## src/rtl/car_link_responder.sv

```systemverilog
// Car-side UART link endpoint: decodes validated 8N1 command bytes into motion/barrier
// outputs and periodically returns a status byte carrying the obstacle detector bits.
module car_link_responder #(
  parameter int CLKS_PER_BIT = 10417,
  parameter int TX_PERIOD    = 1_000_000,
  parameter int WDOG_CYCLES  = 50_000_000
) (
  input  logic       sys_clk,
  input  logic       rst,
  input  logic       rx,
  input  logic [3:0] det_in,
  output logic       tx,
  output logic       cmd_fwd,
  output logic       cmd_back,
  output logic       cmd_left,
  output logic       cmd_right,
  output logic       cmd_place,
  output logic       cmd_destroy,
  output logic       cmd_valid,
  output logic       frame_err,
  output logic       link_alive
);

  localparam int BW = $clog2(CLKS_PER_BIT);
  localparam int PW = $clog2(TX_PERIOD);
  localparam int WW = $clog2(WDOG_CYCLES);

  localparam logic [BW-1:0] BIT_LAST  = BW'(CLKS_PER_BIT - 1);
  localparam logic [BW-1:0] BIT_HALF  = BW'(CLKS_PER_BIT / 2);
  localparam logic [PW-1:0] PER_LAST  = PW'(TX_PERIOD - 1);
  localparam logic [WW-1:0] WDOG_LAST = WW'(WDOG_CYCLES - 1);

  typedef enum logic [2:0] {RX_IDLE, RX_START, RX_DATA, RX_STOP, RX_WAIT} rx_state_t;
  typedef enum logic [1:0] {TX_IDLE, TX_START, TX_DATA, TX_STOP} tx_state_t;

  // ---------------- receive path ----------------
  logic [1:0]    rx_sync;
  logic          rx_s;
  rx_state_t     rx_state, rx_next;
  logic [BW-1:0] rx_cnt;
  logic [2:0]    rx_idx;
  logic [7:0]    rx_sh;
  logic          byte_done, stop_err, accept, reject;

  // Synchronizer powers up at the idle level so leaving reset never looks like a start bit.
  // NOTE: clocked state uses non-blocking (<=) so every flop samples pre-edge values.
  always_ff @(posedge sys_clk or negedge rst) begin
    if (!rst) rx_sync <= 2'b11;
    else      rx_sync <= {rx_sync[0], rx};
  end

  assign rx_s = rx_sync[1];

  // NOTE: every always_comb output gets a default first so no path can infer a latch.
  always_comb begin
    rx_next   = rx_state;
    byte_done = 1'b0;
    stop_err  = 1'b0;
    case (rx_state)
      RX_IDLE:  if (!rx_s) rx_next = RX_START;
      RX_START: if (rx_cnt == BIT_HALF) rx_next = rx_s ? RX_IDLE : RX_DATA;
      RX_DATA:  if (rx_cnt == BIT_LAST && rx_idx == 3'd7) rx_next = RX_STOP;
      RX_STOP: begin
        if (rx_cnt == BIT_LAST) begin
          if (rx_s) begin
            rx_next   = RX_IDLE;
            byte_done = 1'b1;
          end else begin
            rx_next  = RX_WAIT;
            stop_err = 1'b1;
          end
        end
      end
      RX_WAIT:  if (rx_s) rx_next = RX_IDLE;
      default:  rx_next = RX_IDLE;
    endcase
  end

  always_ff @(posedge sys_clk or negedge rst) begin
    if (!rst) begin
      rx_state <= RX_IDLE;
      rx_cnt   <= '0;
      rx_idx   <= '0;
      rx_sh    <= '0;
    end else begin
      rx_state <= rx_next;
      // Counter restarts on every state change and every bit boundary, so data samples
      // fall a whole bit apart starting from the middle of the start bit.
      if (rx_next != rx_state || rx_state == RX_IDLE || rx_state == RX_WAIT ||
          rx_cnt == BIT_LAST)
        rx_cnt <= '0;
      else
        rx_cnt <= rx_cnt + 1'b1;
      if (rx_state == RX_START) begin
        rx_idx <= '0;
      end else if (rx_state == RX_DATA && rx_cnt == BIT_LAST) begin
        rx_sh  <= {rx_s, rx_sh[7:1]};
        rx_idx <= rx_idx + 1'b1;
      end
    end
  end

  assign accept = byte_done && rx_sh[7:6] == 2'b10 && !(rx_sh[0] && rx_sh[1]);
  assign reject = (byte_done && !accept) || stop_err;

  // ---------------- command outputs and watchdog ----------------
  logic [5:0]    cmd;
  logic [WW-1:0] wdog;

  assign {cmd_destroy, cmd_place, cmd_right, cmd_left, cmd_back, cmd_fwd} = cmd;

  always_ff @(posedge sys_clk or negedge rst) begin
    if (!rst) begin
      cmd        <= '0;
      cmd_valid  <= 1'b0;
      frame_err  <= 1'b0;
      link_alive <= 1'b0;
      wdog       <= '0;
    end else begin
      cmd_valid <= accept;
      frame_err <= reject;
      if (accept) begin
        cmd        <= rx_sh[5:0];
        link_alive <= 1'b1;
        wdog       <= '0;
      end else if (link_alive) begin
        if (wdog == WDOG_LAST) begin
          cmd        <= '0;
          link_alive <= 1'b0;
          wdog       <= '0;
        end else begin
          wdog <= wdog + 1'b1;
        end
      end
    end
  end

  // ---------------- transmit path ----------------
  logic [PW-1:0] per_cnt;
  logic          terminal, pending, launch, tx_bit;
  logic [7:0]    status, tx_sh;
  tx_state_t     tx_state, tx_next;
  logic [BW-1:0] tx_cnt;
  logic [2:0]    tx_idx;

  assign terminal = (per_cnt == PER_LAST);
  assign launch   = (tx_state == TX_IDLE) && pending;

  always_comb begin
    tx_next = tx_state;
    tx_bit  = 1'b1;
    case (tx_state)
      TX_IDLE:  if (pending) tx_next = TX_START;
      TX_START: begin
        tx_bit = 1'b0;
        if (tx_cnt == BIT_LAST) tx_next = TX_DATA;
      end
      TX_DATA: begin
        tx_bit = tx_sh[0];
        if (tx_cnt == BIT_LAST && tx_idx == 3'd7) tx_next = TX_STOP;
      end
      TX_STOP:  if (tx_cnt == BIT_LAST) tx_next = TX_IDLE;
      default:  tx_next = TX_IDLE;
    endcase
  end

  // The frame shifts out of its own copy, so later status updates never touch it.
  always_ff @(posedge sys_clk or negedge rst) begin
    if (!rst) begin
      per_cnt  <= '0;
      status   <= '0;
      pending  <= 1'b0;
      tx_state <= TX_IDLE;
      tx_cnt   <= '0;
      tx_idx   <= '0;
      tx_sh    <= '0;
      tx       <= 1'b1;
    end else begin
      per_cnt <= terminal ? '0 : per_cnt + 1'b1;
      if (terminal) begin
        status  <= {4'b0000, det_in};
        pending <= 1'b1;
      end else if (launch) begin
        pending <= 1'b0;
      end
      tx_state <= tx_next;
      tx       <= tx_bit;
      if (tx_state == TX_IDLE || tx_cnt == BIT_LAST) tx_cnt <= '0;
      else                                           tx_cnt <= tx_cnt + 1'b1;
      if (launch) begin
        tx_sh  <= status;
        tx_idx <= '0;
      end else if (tx_state == TX_DATA && tx_cnt == BIT_LAST) begin
        tx_sh  <= {1'b0, tx_sh[7:1]};
        tx_idx <= tx_idx + 1'b1;
      end
    end
  end

endmodule
```

## config.mk

```make
export PLATFORM = ihp-sg13g2
export DESIGN_NAME = car_link_responder
export DESIGN_NICKNAME = d
export VERILOG_FILES = /design/src/rtl/car_link_responder.sv
export SDC_FILE = /design/constraint.sdc
export NUM_CORES = 1
export LEC_CHECK = 0
export ABC_CLOCK_PERIOD_IN_PS = 1200
export BUFFER_PORTS_ARGS = -buffer_cell sg13g2_buf_1
export CAP_MARGIN = 10
export CORE_MARGIN = 17
export CORE_UTILIZATION = 25
export CTS_CLUSTER_DIAMETER = 50
export DETAILED_ROUTE_END_ITERATION = 8
export GPL_TIMING_DRIVEN = 0
export PLACE_DENSITY = 0.49
export SLEW_MARGIN = 20
export SYNTH_ARGS = -nofsm -noshare
export SYNTH_HDL_FRONTEND = slang
export SYNTH_SLANG_ARGS = --single-unit
```

## constraint.sdc

```tcl
create_clock -name sys_clk -period 1.2 [get_ports sys_clk]
set_input_delay 0.24 -clock sys_clk [delete_from_list [all_inputs] [get_ports sys_clk]]
set_output_delay 0.24 -clock sys_clk [all_outputs]
set_load 0.005 [all_outputs]
```

== Word level (Yosys, flattened, before mapping) ==
Cells that the tools add are included.

* Register bits after elaboration: 118
* Word-level logic and storage cells: 111

* Reductions and logical operators: 26
* Add/subtract/negate cells: 6
* Equality and inequality tests: 20
* Multiplexer cells: 40
* Bitwise operators: 1

{| class="wikitable"
|+ Operators with widths
! operator !! number
|-
| 2-to-1 mux 26 bit || 3
|-
| 2-to-1 mux 3 bit || 10
|-
| adder 14 x 1 -> 14 bit (second input constant) || 2
|-
| equality test 14 bit (second input constant) || 2
|-
| 2-to-1 mux 14 bit || 2
|-
| adder 26 x 1 -> 26 bit (second input constant) || 1
|-
| equality test 26 bit (second input constant) || 1
|-
| adder 20 x 1 -> 20 bit (second input constant) || 1
|-
| equality test 20 bit (second input constant) || 1
|-
| 2-to-1 mux 20 bit || 1
|-
| 2-to-1 mux 6 bit || 3
|-
| 2-to-1 mux 8 bit || 2
|-
| one-hot mux 3 bit (5 select lines) || 1
|-
| equality test 14 x 13 -> 1 bit (second input constant) || 1
|-
| 2-to-1 mux 1 bit || 11
|-
| 2-to-1 mux 2 bit || 5
|-
| nonzero test 2 bit || 5
|-
| equality test 3 bit (second input constant) || 3
|-
| logical AND 1 bit || 9
|-
| != test 2 bit (second input constant) || 4
|-
| one-hot mux 2 bit (4 select lines) || 1
|-
| adder 3 x 1 -> 3 bit (second input constant) || 2
|-
| equality test 2 bit (second input constant) || 3
|-
| equality test 3 x 2 -> 1 bit (second input constant) || 2
|-
| other kinds (11) || 17
|}

== Longest topological paths before layout ==
Gate-level depths: netlist of the first run.

* Word-level depth: 9
* Mapped depth: 9
* Gate-level depth less buffers: 6

== Worst setup path before layout of the first run ==
No wires, ideal clock.

* Path type: reg2reg
* Start point: register rx_cnt[8]
* End point: register wdog[23]
* Cell stages (with the launch flop): 9
* Buffers on the path: 3
* Setup slack: -51 ps
* Required time: 1078 ps
* Arrival: 1129 ps
* Cell sequence: dfrbpq_1 buf_8 or4_1 nor3_2 nand3_1 buf_4 buf_8 a21oi_1 mux2_1

* Cells in the longest elaborated chain, start to end: 6

{| class="wikitable"
|+ RTL lines
! what !! RTL line !! RTL
|-
| from (decl) || 40 || <nowiki>logic [BW-1:0] rx_cnt;</nowiki>
|-
| from (signal assigned) || 93 || <nowiki>rx_cnt <= rx_cnt + 1'b1;</nowiki>
|-
| equality test 14 bit * || 64 || <nowiki>if (rx_cnt == BIT_LAST) begin</nowiki>
|-
| 2-to-1 mux 1 bit * || 64 ||
|-
| 2-to-1 mux 1 bit * || 59 || <nowiki>case (rx_state)</nowiki>
|-
| logical AND 1 bit * (2 in a row) || 103 || <nowiki>assign accept = byte_done && rx_sh[7:6] == 2'b10 && !(rx_sh[0] && rx_sh[1]);</nowiki>
|-
| 2-to-1 mux 26 bit or nonzero test 2 bit (tied branches) || -- ||
|-
| to (signal assigned) || 132 || <nowiki>wdog <= wdog + 1'b1;</nowiki>
|-
| to (decl) || 108 || <nowiki>logic [WW-1:0] wdog;</nowiki>
|}

Every way passes the cells marked *; elsewhere a longest branch is shown, timed or not.
A chain may end at the register's enable or synchronous reset.

== Worst setup path after layout of the first run ==
* Start point: register rx_cnt[9]
* End point: register wdog[14]

Same word-level chain as after synthesis.

==> results of run 1 <==
cells in the mapped netlist, types with 7 or more instances:
cell type    n  area (µm²)
nor2b_1      8        72.6
o21ai_1     19         172
buf_1        8        58.1
dfrbpq_1   114        5580
buf_8        7         165
inv_1       34         185
nor3_1      25         227
xnor2_1     33         479
a21oi_1     20         181
nand2_1     36         261
nand3_1     29         263
nor2_1      68         494
buf_2       14         127
nand4_1     27         294
nand2b_1    14         127
and2_1      11        99.8
mux2_1      26         472
xor2_1      28         406
and4_1       7         102
kinds of logic (layout without fill, tap and decap cells):
| group | after synthesis | count (layout) | share of synthesized area (%) |
|---|---|---|---|
| muxes | 26 | 26 | 4.60 |
| xor gates and xnor gates | 61 | 61 | 8.63 |
| and+or+nand+nor | 253 | 253 | 22.5 |
| buffers and inverters | 68 | 250 | 5.89 |
| AOI/OAI and AO/OA | 43 | 43 | 3.94 |
| DFF | 114 | 114 | 54.4 |
cell type report:
type                            instances  area share [%]
Inverter                               35            1.48
Multi-Input combinational cell        383            31.6
Timing Repair Buffer                  126            10.3
Sequential cell                       114            41.1
Buffer                                 26            4.06
Clock buffer                           49            11.0
Clock inverter                         14           0.556
flip-flops by register name, indices dropped and copies added (netlist names):
name and cells:
tx_idx 3, rx_sync 2, rx_cnt 14, rx_sh 8, link_alive 1, cmd 6, tx_sh 4, per_cnt 20
rx_idx 3, tx_state 2, frame_err 1, wdog 26, status 4, cmd_valid 1, rx_state 3, tx 1
pending 1, tx_cnt 14
what timing repair did:
item                       CTS  global route
setup endpoints to repair   88            87
setup buffers               48            29
gates resized for setup     94            49
hold buffers                 1             0
pin swaps                   39            26
hold endpoints to repair     1             0
metrics by stage:
stage          std cells  hold WS, ns
2_1_floorplan        565        0.184
3_3_place_gp         581        0.186
3_5_place_dp         615        0.187
4_1_cts              723       0.0444
5_1_grt              747       0.0391
6_report             747       0.0647
layer usage:
layer	wire [µm]	share of wire, %	track usage [%]	vias up
Metal5	0	0	0	-
Metal2	9500	55	10.1	1892
Metal4	214	1.2	0	0
Metal1	-	-	-	2360
Metal3	7640	44	7.04	50
worst max path at each step:
stage,to,slack [ns],cells past startpoint
global placement,rx_cnt[8],-2.21,1
CTS,wdog[14],-0.1,8
detailed placement,wdog[24],-0.62,11
global route,wdog[20],-0.21,9
floorplan,wdog[23],-0.04,8
finish,wdog[14],-0.11,8
power by group through the flow:
stage               sequential, µW  combinational [µW]  clock (µW)
finish                        5300                 272        5550
global route                  5310                 304        5830
CTS                           5300                 269        5620
global placement              5370                 219           0
detailed placement            5330                 240           0
floorplan                     5320                 142           0
==> out/results.ini, run 1 <==
[synth]
synth_cell_types = 32
ys_seq_area_share_pct = 54.4
syn_inst = 565
avgSynthCellArea_um2 = 18.2
ys_ff_latch = 114
ys.flop_type = dfrbpq_1
synth_fp_nets = 572
synth_area_mm2 = 0.0103
synth_warnings = 1

[final_layout]
fin_nets = 742
design_area_mm2 = 0.0137
area_growth_pct = 33.6
fillers = 2594
num_antenna_cells = 0
multiInputGateArea_mm2 = 0.00433
mostFrequentLayoutCell = buf_1
mostFrequentLayoutCells = buf_1, dfrbpq_1, buf_8
drive_above_1_share_pct = 24.8
fin_util_pct = 33.9
area.sequential_mm2 = 0.00563

[hold_path]
hp-start = det_in[1]
whs_endpoint = status[1]
hp-class = input pin to flop
holdPathStages = 2

[cts]
htreeDepth = 5
clock-sinks = 114
clk_latency_ns = 0.37
cts_made_buffers = 49
clk_path_buf_depth = 3
cts_tree = built
clkTransAtPathRegs_ns = 0.02
cts_root_buf = buf_8

[grt]
gr-total-overflow = 0
grt_usage_pct = 4.21
grt_max_degree = 17
grt_pass1_wl_mm = 27.9
grt_pass1_vias = 4579
antenna_found_initial = 0

[timing]
finalWorstSetupSlack_ns = -0.108
setup_viol = 45
drv_fanout = 1
final_max_slew_viol_count = 0
min_period_ns = 1.31
fmax_mhz = 765
skew_ns = 0.00758
slew_headroom_pct = 88.2
tightest_slew_ns = 0.296
rsz0062_at_grt = true
finalHoldViolations = 0
fin_crit_sh_pct = 109
timing.setup.tns_ns = -2.08

[critical_path]
regToRegEndpoint = wdog[14]
critPathLaunchType = flop
cp-startpoint = rx_cnt[9]
cpPeakStageDelay_ns = 0.21
crit_family = simple AND/OR/NAND/NOR gates
worstPathRequired_ns = 1.45
cp-end-kind = flop
r2r_setup_slack_ns = -0.11
r2r_cells = 8
path_cells = or4_1, nor3_2, nand3_1, buf_8, buf_16, buf_16, a21oi_2, mux2_1
crit_top_cell = buf_16
worstPathMaxFanout = 7
cp_num_buf_inv = 3
path_class = flop to flop
slowest_stage = or4_1
arrival_ns = 1.56
r2r-start = rx_cnt[9]

[die]
die_w_um = 237
core_area_mm2 = 0.0405
die-area_mm2 = 0.0560
rows = 53
dieHeight_um = 237
well_tap_count = 0
initial_utilization_pct = 25.4
io_pins = 17

[pwr]
ir_worst_vdd_uv = 10900
combPwrFrac_pct = 2.4
intPower_uw = 9350
cellPowerDensity_mw_per_mm2 = 811
p_leak_uw = 1.77
p_sw_uw = 1770
pwr-share-seq_pct = 47.7
p_sw_share_pct = 15.9
total_power_uw = 11100
clockPowerShare_pct = 49.9

[outcome]
violations = max-fanout violations, negative setup slack
status = complete, but fails checks

[placement]
post_dp_cell_area_mm2 = 0.0107
dpl.hpwl_mm = 11.1
finalWeightedCongestion = 0.439
dp_slack_ns = -0.621
port_buffers = 16

[routing]
vias_per_cell = 5.76
first_pass_iters = 4
wire_per_inst_um = 23.2
ant_nets = 0
drt_iter0_drc = 188
route.detailed.drc = 0
vias = 4302
drt_wl_total_mm = 17.4

[flow_run]
max-cap-violations = 0

No activity file was read; power rests on OpenSTA's default activity.
==> inputs of run 2 (changes only) <==
- ABC_CLOCK_PERIOD_IN_PS: 1200 -> 1380
- PLACE_DENSITY: 0.49 -> 0.47
- clock period: 1.2 -> 1.38 ns (I/O delays scaled with it)
==> out/results.ini, run 2 (synthesized netlist as in run 1, its figures left out) <==
[final_layout]
fillers = 2619  ; was 2594
largest_reg_flops = 26  ; unchanged
area_growth_pct = 25.5  ; was 33.6%
top_register = wdog  ; unchanged
largestRegisters = wdog (26), per_cnt (20)  ; unchanged
mostFrequentLayoutCells = dfrbpq_1, buf_1, nor2_1  ; was buf_1, dfrbpq_1, buf_8
fin_util_pct = 31.8  ; was 33.9%
num_antenna_cells = 0  ; unchanged
drive_above_1_share_pct = 18.6  ; was 24.8%
mostFrequentLayoutCell = dfrbpq_1  ; was buf_1
stdcell_count = 708  ; was 747
fin_nets = 703  ; was 742

[die]
well_tap_count = 0  ; unchanged
die-area_mm2 = 0.0560  ; unchanged
die_w_um = 237  ; unchanged
core_area_mm2 = 0.0405  ; unchanged
dieHeight_um = 237  ; unchanged
initial_utilization_pct = 25.4  ; unchanged
io_pins = 17  ; unchanged
rows = 53  ; unchanged

[timing]
fmax_mhz = 747  ; was 765 MHz
final_max_slew_viol_count = 0  ; unchanged
slew_headroom_pct = 88.2  ; about the same
rsz0062_at_grt = true  ; unchanged
setup_viol = 0  ; was 45
drv_fanout = 1  ; unchanged
finalWorstSetupSlack_ns = 0.0406  ; was -0.108 ns
finalHoldViolations = 0  ; unchanged
tightest_slew_ns = 0.295  ; was 0.296 ns
fin_hold_ws_ns = 0.0211  ; was 0.0647 ns
min_period_ns = 1.34  ; was 1.31 ns
skew_ns = 0.00732  ; was 0.00758 ns
fin_crit_sh_pct = 97.1  ; was 109%

[cts]
clock-sinks = 114  ; unchanged
cts_root_buf = buf_8  ; unchanged
clkTransAtPathRegs_ns = 0.02  ; about the same
clk_latency_ns = 0.37  ; about the same
htreeDepth = 5  ; unchanged
clk_path_buf_depth = 3  ; unchanged
cts_tree = built  ; unchanged
cts_made_buffers = 49  ; unchanged

[grt]
grt_use_metal4_pct = 0.0233  ; was 0%
grt_busiest_layer = Metal2  ; unchanged
antenna_found_initial = 0  ; unchanged
gr-total-overflow = 0  ; unchanged
grt_pass1_vias = 4396  ; was 4579
grt_pass1_wl_mm = 28.0  ; was 27.9 mm
grt_usage_pct = 4.25  ; was 4.21%
grt_max_degree = 17  ; unchanged
use_metal3_pct = 6.74  ; was 7.04%
metal2_usage_pct = 10.7  ; was 10.1%

[critical_path]
cpPeakStageDelay_ns = 0.20  ; was 0.21 ns
worstPathRequired_ns = 1.63  ; was 1.45 ns
crit_family = simple AND/OR/NAND/NOR gates  ; unchanged
arrival_ns = 1.59  ; was 1.56 ns
slowest_stage = nand4_1  ; was or4_1
r2r_cells = 9  ; was 8
cp_num_buf_inv = 4  ; was 3
path_class = flop to flop  ; unchanged
path_cells = and3_2, nand4_1, nor4_2, buf_2, buf_8, buf_16, buf_16, nor3_2, mux2_1  ; was or4_1, nor3_2, nand3_1, buf_8, buf_16, buf_16, a21oi_2, mux2_1
cp.depth = 9  ; was 8
cp-end-kind = flop  ; unchanged
worstPathMaxFanout = 8  ; was 7
crit_top_cell = buf_16  ; unchanged
critPathLaunchType = flop  ; unchanged
r2r_setup_slack_ns = 0.04  ; was -0.11 ns
regToRegEndpoint = wdog[12]  ; was wdog[14]
r2r-start = wdog[3]  ; was rx_cnt[9]

[pwr]
clockPowerShare_pct = 49.8  ; was 49.9%
intPower_uw = 8130  ; was 9350 µW
pwr-share-seq_pct = 47.7  ; about the same
p_leak_uw = 1.81  ; was 1.77 µW
ir_worst_vdd_uv = 62100  ; was 10900 µV
combPwrFrac_pct = 2.5  ; was 2.4%
cellPowerDensity_mw_per_mm2 = 750  ; was 811 mW/mm²
p_sw_uw = 1520  ; was 1770 µW
p_sw_share_pct = 15.8  ; was 15.9%

[hold_path]
whs_endpoint = rx_sync[0]  ; was status[1]
holdPathStages = 2  ; unchanged
hp-start = rx  ; was det_in[1]
hp-class = input pin to flop  ; unchanged

[placement]
port_buffers = 16  ; unchanged
dp.cells = 615  ; unchanged
dp_slack_ns = -0.439  ; was -0.621 ns
finalWeightedCongestion = 0.444  ; was 0.439
dpl.hpwl_mm = 12.1  ; was 11.1 mm

[outcome]
violations = max-fanout violations  ; was max-fanout violations, negative setup slack
status = complete, but fails checks  ; unchanged

[routing]
vias_per_cell = 6.05  ; was 5.76
drt_iter0_drc = 180  ; was 188
ant_nets = 0  ; unchanged
route.detailed.drc = 0  ; unchanged
vias = 4284  ; was 4302
drt_wl_total_mm = 17.5  ; was 17.4 mm
wire_per_inst_um = 24.7  ; was 23.2 µm
first_pass_iters = 4  ; unchanged

[flow_run]
max-cap-violations = 0  ; unchanged

run 2: cell types whose count changed in the layout (fill, tap and decap cells not counted), sizes merged:
cell	previous run	this run
dlygate4sd3	1	0
buf	200	162
run 2: final cells by class:
cell class                      count  area (µm²)  share of cell area [%]
Buffer                             29         428                    3.32
Clock buffer                       49        1500                    11.7
Clock inverter                     14        76.2                   0.592
Inverter                           35         203                    1.58
Multi-Input combinational cell    383        4190                    32.5
Sequential cell                   114        5600                    43.5
Timing Repair Buffer               84         873                    6.78
run 2: repair_timing:
item	in CTS	in global routing
endpoints found under the setup margin	55	67
pin swaps	10	17
hold buffers	0	0
setup buffers	12	22
gates resized for setup	37	37
run 2: how the worst max path moves through the flow:
stage / startpoint / to / slack (ns)
2_1_floorplan: rx_cnt[8] / wdog[23] / 0.13
3_3_place_gp: rst / wdog[22] / -1.90
3_5_place_dp: rx_cnt[8] / wdog[4] / -0.44
4_1_cts: rx_cnt[8] / rx_idx[2] / -0.01
5_1_grt: wdog[12] / wdog[21] / -0.04
6_report: wdog[3] / wdog[12] / 0.04
run 2: metal layers:
layer | share of wire (%) | routed length, µm | vias to the layer above
Metal3 | 42 | 7400 | 43
Metal1 | - | - | 2279
Metal4 | 1.2 | 202 | 0
Metal5 | 0 | 0 | -
Metal2 | 57 | 9910 | 1962
run 2: worst register-to-register path, stage by stage, from the launching register on:
cell	delay, ns
dfrbpq_1	0.18
and3_2	0.16
nand4_1	0.20
nor4_2	0.17
buf_2	0.13
buf_8	0.09
buf_16	0.07
buf_16	0.07
nor3_2	0.03
mux2_1	0.12
run 2: power groups by stage:
stage / combinational [µW] / sequential [µW] / clock, µW
finish: 243 / 4610 / 4810
global route: 268 / 4610 / 5060
CTS: 218 / 4600 / 4870
detailed placement: 207 / 4640 / 0
global placement: 187 / 4670 / 0
floorplan: 123 / 4630 / 0
run 2: through the flow:
stage          total power (µW)  instance area, µm²  setup TNS, ns
3_3_place_gp               4850               10400        -212.94
3_5_place_dp               4840               10600         -11.40
4_1_cts                    9690               12400        -0.0146
5_1_grt                    9940               12900         -0.255
2_1_floorplan              4750               10300              0
6_report                   9660               12900              0
==> inputs of run 3 (changes only) <==
- ABC_CLOCK_PERIOD_IN_PS: 1380 -> 1600
- clock period: 1.38 -> 1.6 ns (I/O delays scaled with it)
==> out/results.ini, run 3 (synthesized netlist as in run 1, its figures left out) <==
[cts]
htreeDepth = 5  ; unchanged
cts_tree = built  ; unchanged
clk_latency_ns = 0.37  ; about the same
ctsHoldBuffers = 0  ; unchanged
clk_path_buf_depth = 3  ; unchanged
clock-sinks = 114  ; unchanged
cts_root_buf = buf_8  ; unchanged
clkTransAtPathRegs_ns = 0.02  ; about the same
cts_made_buffers = 49  ; unchanged

[critical_path]
worstPathMaxFanout = 8  ; unchanged
critPathLaunchType = flop  ; unchanged
slowest_stage = nand4_1  ; unchanged
path_cells = and3_1, nand4_1, nor4_2, buf_2, buf_4, buf_4, buf_4, nor3_1, mux2_1  ; was and3_2, nand4_1, nor4_2, buf_2, buf_8, buf_16, buf_16, nor3_2, mux2_1
arrival_ns = 1.75  ; was 1.59 ns
crit_family = simple AND/OR/NAND/NOR gates  ; unchanged
path_class = flop to flop  ; unchanged
cp.depth = 9  ; unchanged
r2r_cells = 9  ; unchanged
crit_top_cell = buf_4  ; was buf_16
worstPathRequired_ns = 1.85  ; was 1.63 ns
cp-end-kind = flop  ; unchanged
cpPeakStageDelay_ns = 0.22  ; was 0.20 ns
cp_num_buf_inv = 4  ; unchanged

[timing]
tightest_slew_ns = 0.298  ; was 0.295 ns
finalHoldViolations = 0  ; unchanged
slew_headroom_pct = 88.1  ; was 88.2%
setup_viol = 0  ; unchanged
min_period_ns = 1.50  ; was 1.34 ns
final_max_slew_viol_count = 0  ; unchanged
fin_crit_sh_pct = 93.8  ; was 97.1%
skew_ns = 0.00742  ; was 0.00732 ns
finalWorstSetupSlack_ns = 0.0984  ; was 0.0406 ns
drv_fanout = 1  ; unchanged
fmax_mhz = 666  ; was 747 MHz
rsz0062_at_grt = false  ; was true

[die]
well_tap_count = 0  ; unchanged
rows = 53  ; unchanged
dieHeight_um = 237  ; unchanged
core_area_mm2 = 0.0405  ; unchanged
die-area_mm2 = 0.0560  ; unchanged
initial_utilization_pct = 25.4  ; unchanged
io_pins = 17  ; unchanged
die_w_um = 237  ; unchanged

[routing]
ant_nets = 0  ; unchanged
route.detailed.drc = 0  ; unchanged
vias = 4174  ; was 4284
wire_per_inst_um = 24.7  ; about the same
drt_wl_total_mm = 16.9  ; was 17.5 mm
drt_iter0_drc = 189  ; was 180
vias_per_cell = 6.10  ; was 6.05
first_pass_iters = 4  ; unchanged

[final_layout]
largestRegisters = wdog (26), per_cnt (20)  ; unchanged
top_register = wdog  ; unchanged
fillers = 2633  ; was 2619
drive_above_1_share_pct = 13.5  ; was 18.6%
fin_util_pct = 30.4  ; was 31.8%
mostFrequentLayoutCell = dfrbpq_1  ; unchanged
num_antenna_cells = 0  ; unchanged
largest_reg_flops = 26  ; unchanged
area_growth_pct = 19.9  ; was 25.5%
stdcell_count = 684  ; was 708
design_area_mm2 = 0.0123  ; was 0.0129 mm²
fin_nets = 679  ; was 703
mostFrequentLayoutCells = dfrbpq_1, nor2_1, buf_1  ; was dfrbpq_1, buf_1, nor2_1

[pwr]
cellPowerDensity_mw_per_mm2 = 674  ; was 750 mW/mm²
total_power_uw = 8290  ; was 9660 µW
pwr-share-seq_pct = 47.9  ; was 47.7%
p_sw_uw = 1300  ; was 1520 µW
clockPowerShare_pct = 50.0  ; was 49.8%
combPwrFrac_pct = 2.2  ; was 2.5%
p_leak_uw = 1.84  ; was 1.81 µW
p_sw_share_pct = 15.7  ; was 15.8%
ir_worst_vdd_uv = 53600  ; was 62100 µV
intPower_uw = 6990  ; was 8130 µW

[placement]
post_dp_cell_area_mm2 = 0.0106  ; unchanged
finalWeightedCongestion = 0.444  ; unchanged
dp.cells = 615  ; unchanged
dp_slack_ns = -0.219  ; was -0.439 ns
port_buffers = 16  ; unchanged
dpl.hpwl_mm = 12.1  ; unchanged

[grt]
grt_usage_pct = 4.20  ; was 4.25%
grt_pass1_wl_mm = 27.7  ; was 28.0 mm
grt_pass1_vias = 4340  ; was 4396
gr-total-overflow = 0  ; unchanged
antenna_found_initial = 0  ; unchanged
grt_max_degree = 17  ; unchanged

[flow_run]
max-cap-violations = 0  ; unchanged

[hold_path]
hp-class = input pin to flop  ; unchanged
holdPathStages = 2  ; unchanged

[outcome]
violations = max-fanout violations  ; unchanged
status = complete, but fails checks  ; unchanged

run 3: cell types whose count changed in the layout (fill, tap and decap cells not counted), sizes merged:
cell,delta
buf,-24
run 3: worst paths after layout:
check / from / to / slack [ns]
max: wdog[0] / wdog[12] / 0.1
max in group asynchronous: rst / status[1] / 0.54
min reg2reg: rx_sync[0] / rx_sync[1] / 0.20
min: rx / rx_sync[0] / 0.07
max reg2reg: wdog[0] / wdog[12] / 0.1
min in group asynchronous: rst / tx_cnt[8] / 0.38
run 3: area by class of cell:
type | count | area (µm²) | area share [%]
buffer | 33 | 408 | 3.32
clock buffer | 49 | 1500 | 12.2
clock inverter | 14 | 76.2 | 0.619
inverter | 35 | 196 | 1.59
multi-input combinational | 383 | 4100 | 33.3
sequential | 114 | 5590 | 45.4
timing repair buffer | 56 | 441 | 3.58
run 3: worst register-to-register path, delay by kind of cell (launching register included):
family                 cells  stage delay [ns]
buffers and inverters      4             0.46
DFF                        1             0.21
muxes                      1             0.12
and+or+nand+nor            4             0.60
run 3: metrics by stage:
step,hold WS (ns),setup TNS (ns)
2_1_floorplan,0.184,0
3_3_place_gp,0.201,-192.16
3_5_place_dp,0.200,-3.03
4_1_cts,0.0541,0
5_1_grt,0.0544,0
6_report,0.0663,0
run 3: routing by layer:
layer / global-route usage, % / routed length [µm]
Metal5: 0 / 0
Metal4: 0 / 161
Metal3: 6.68 / 7240
Metal2: 10.5 / 9470
run 3: power by group through the flow:
stage	clock network [µW]	registers, µW	logic (µW)
after global placement	0	4030	161
after floorplan	0	3990	106
final	4140	3970	178
after detailed placement	0	4000	179
after CTS	4200	3970	181
after global routing	4360	3980	201
run 3: what timing repair did:
action / 4_1_cts / 5_1_grt
resized for setup: 5 / 9
endpoints found under the setup margin: 18 / 25
setup buffers: 3 / 3
pin swaps: 3 / 3
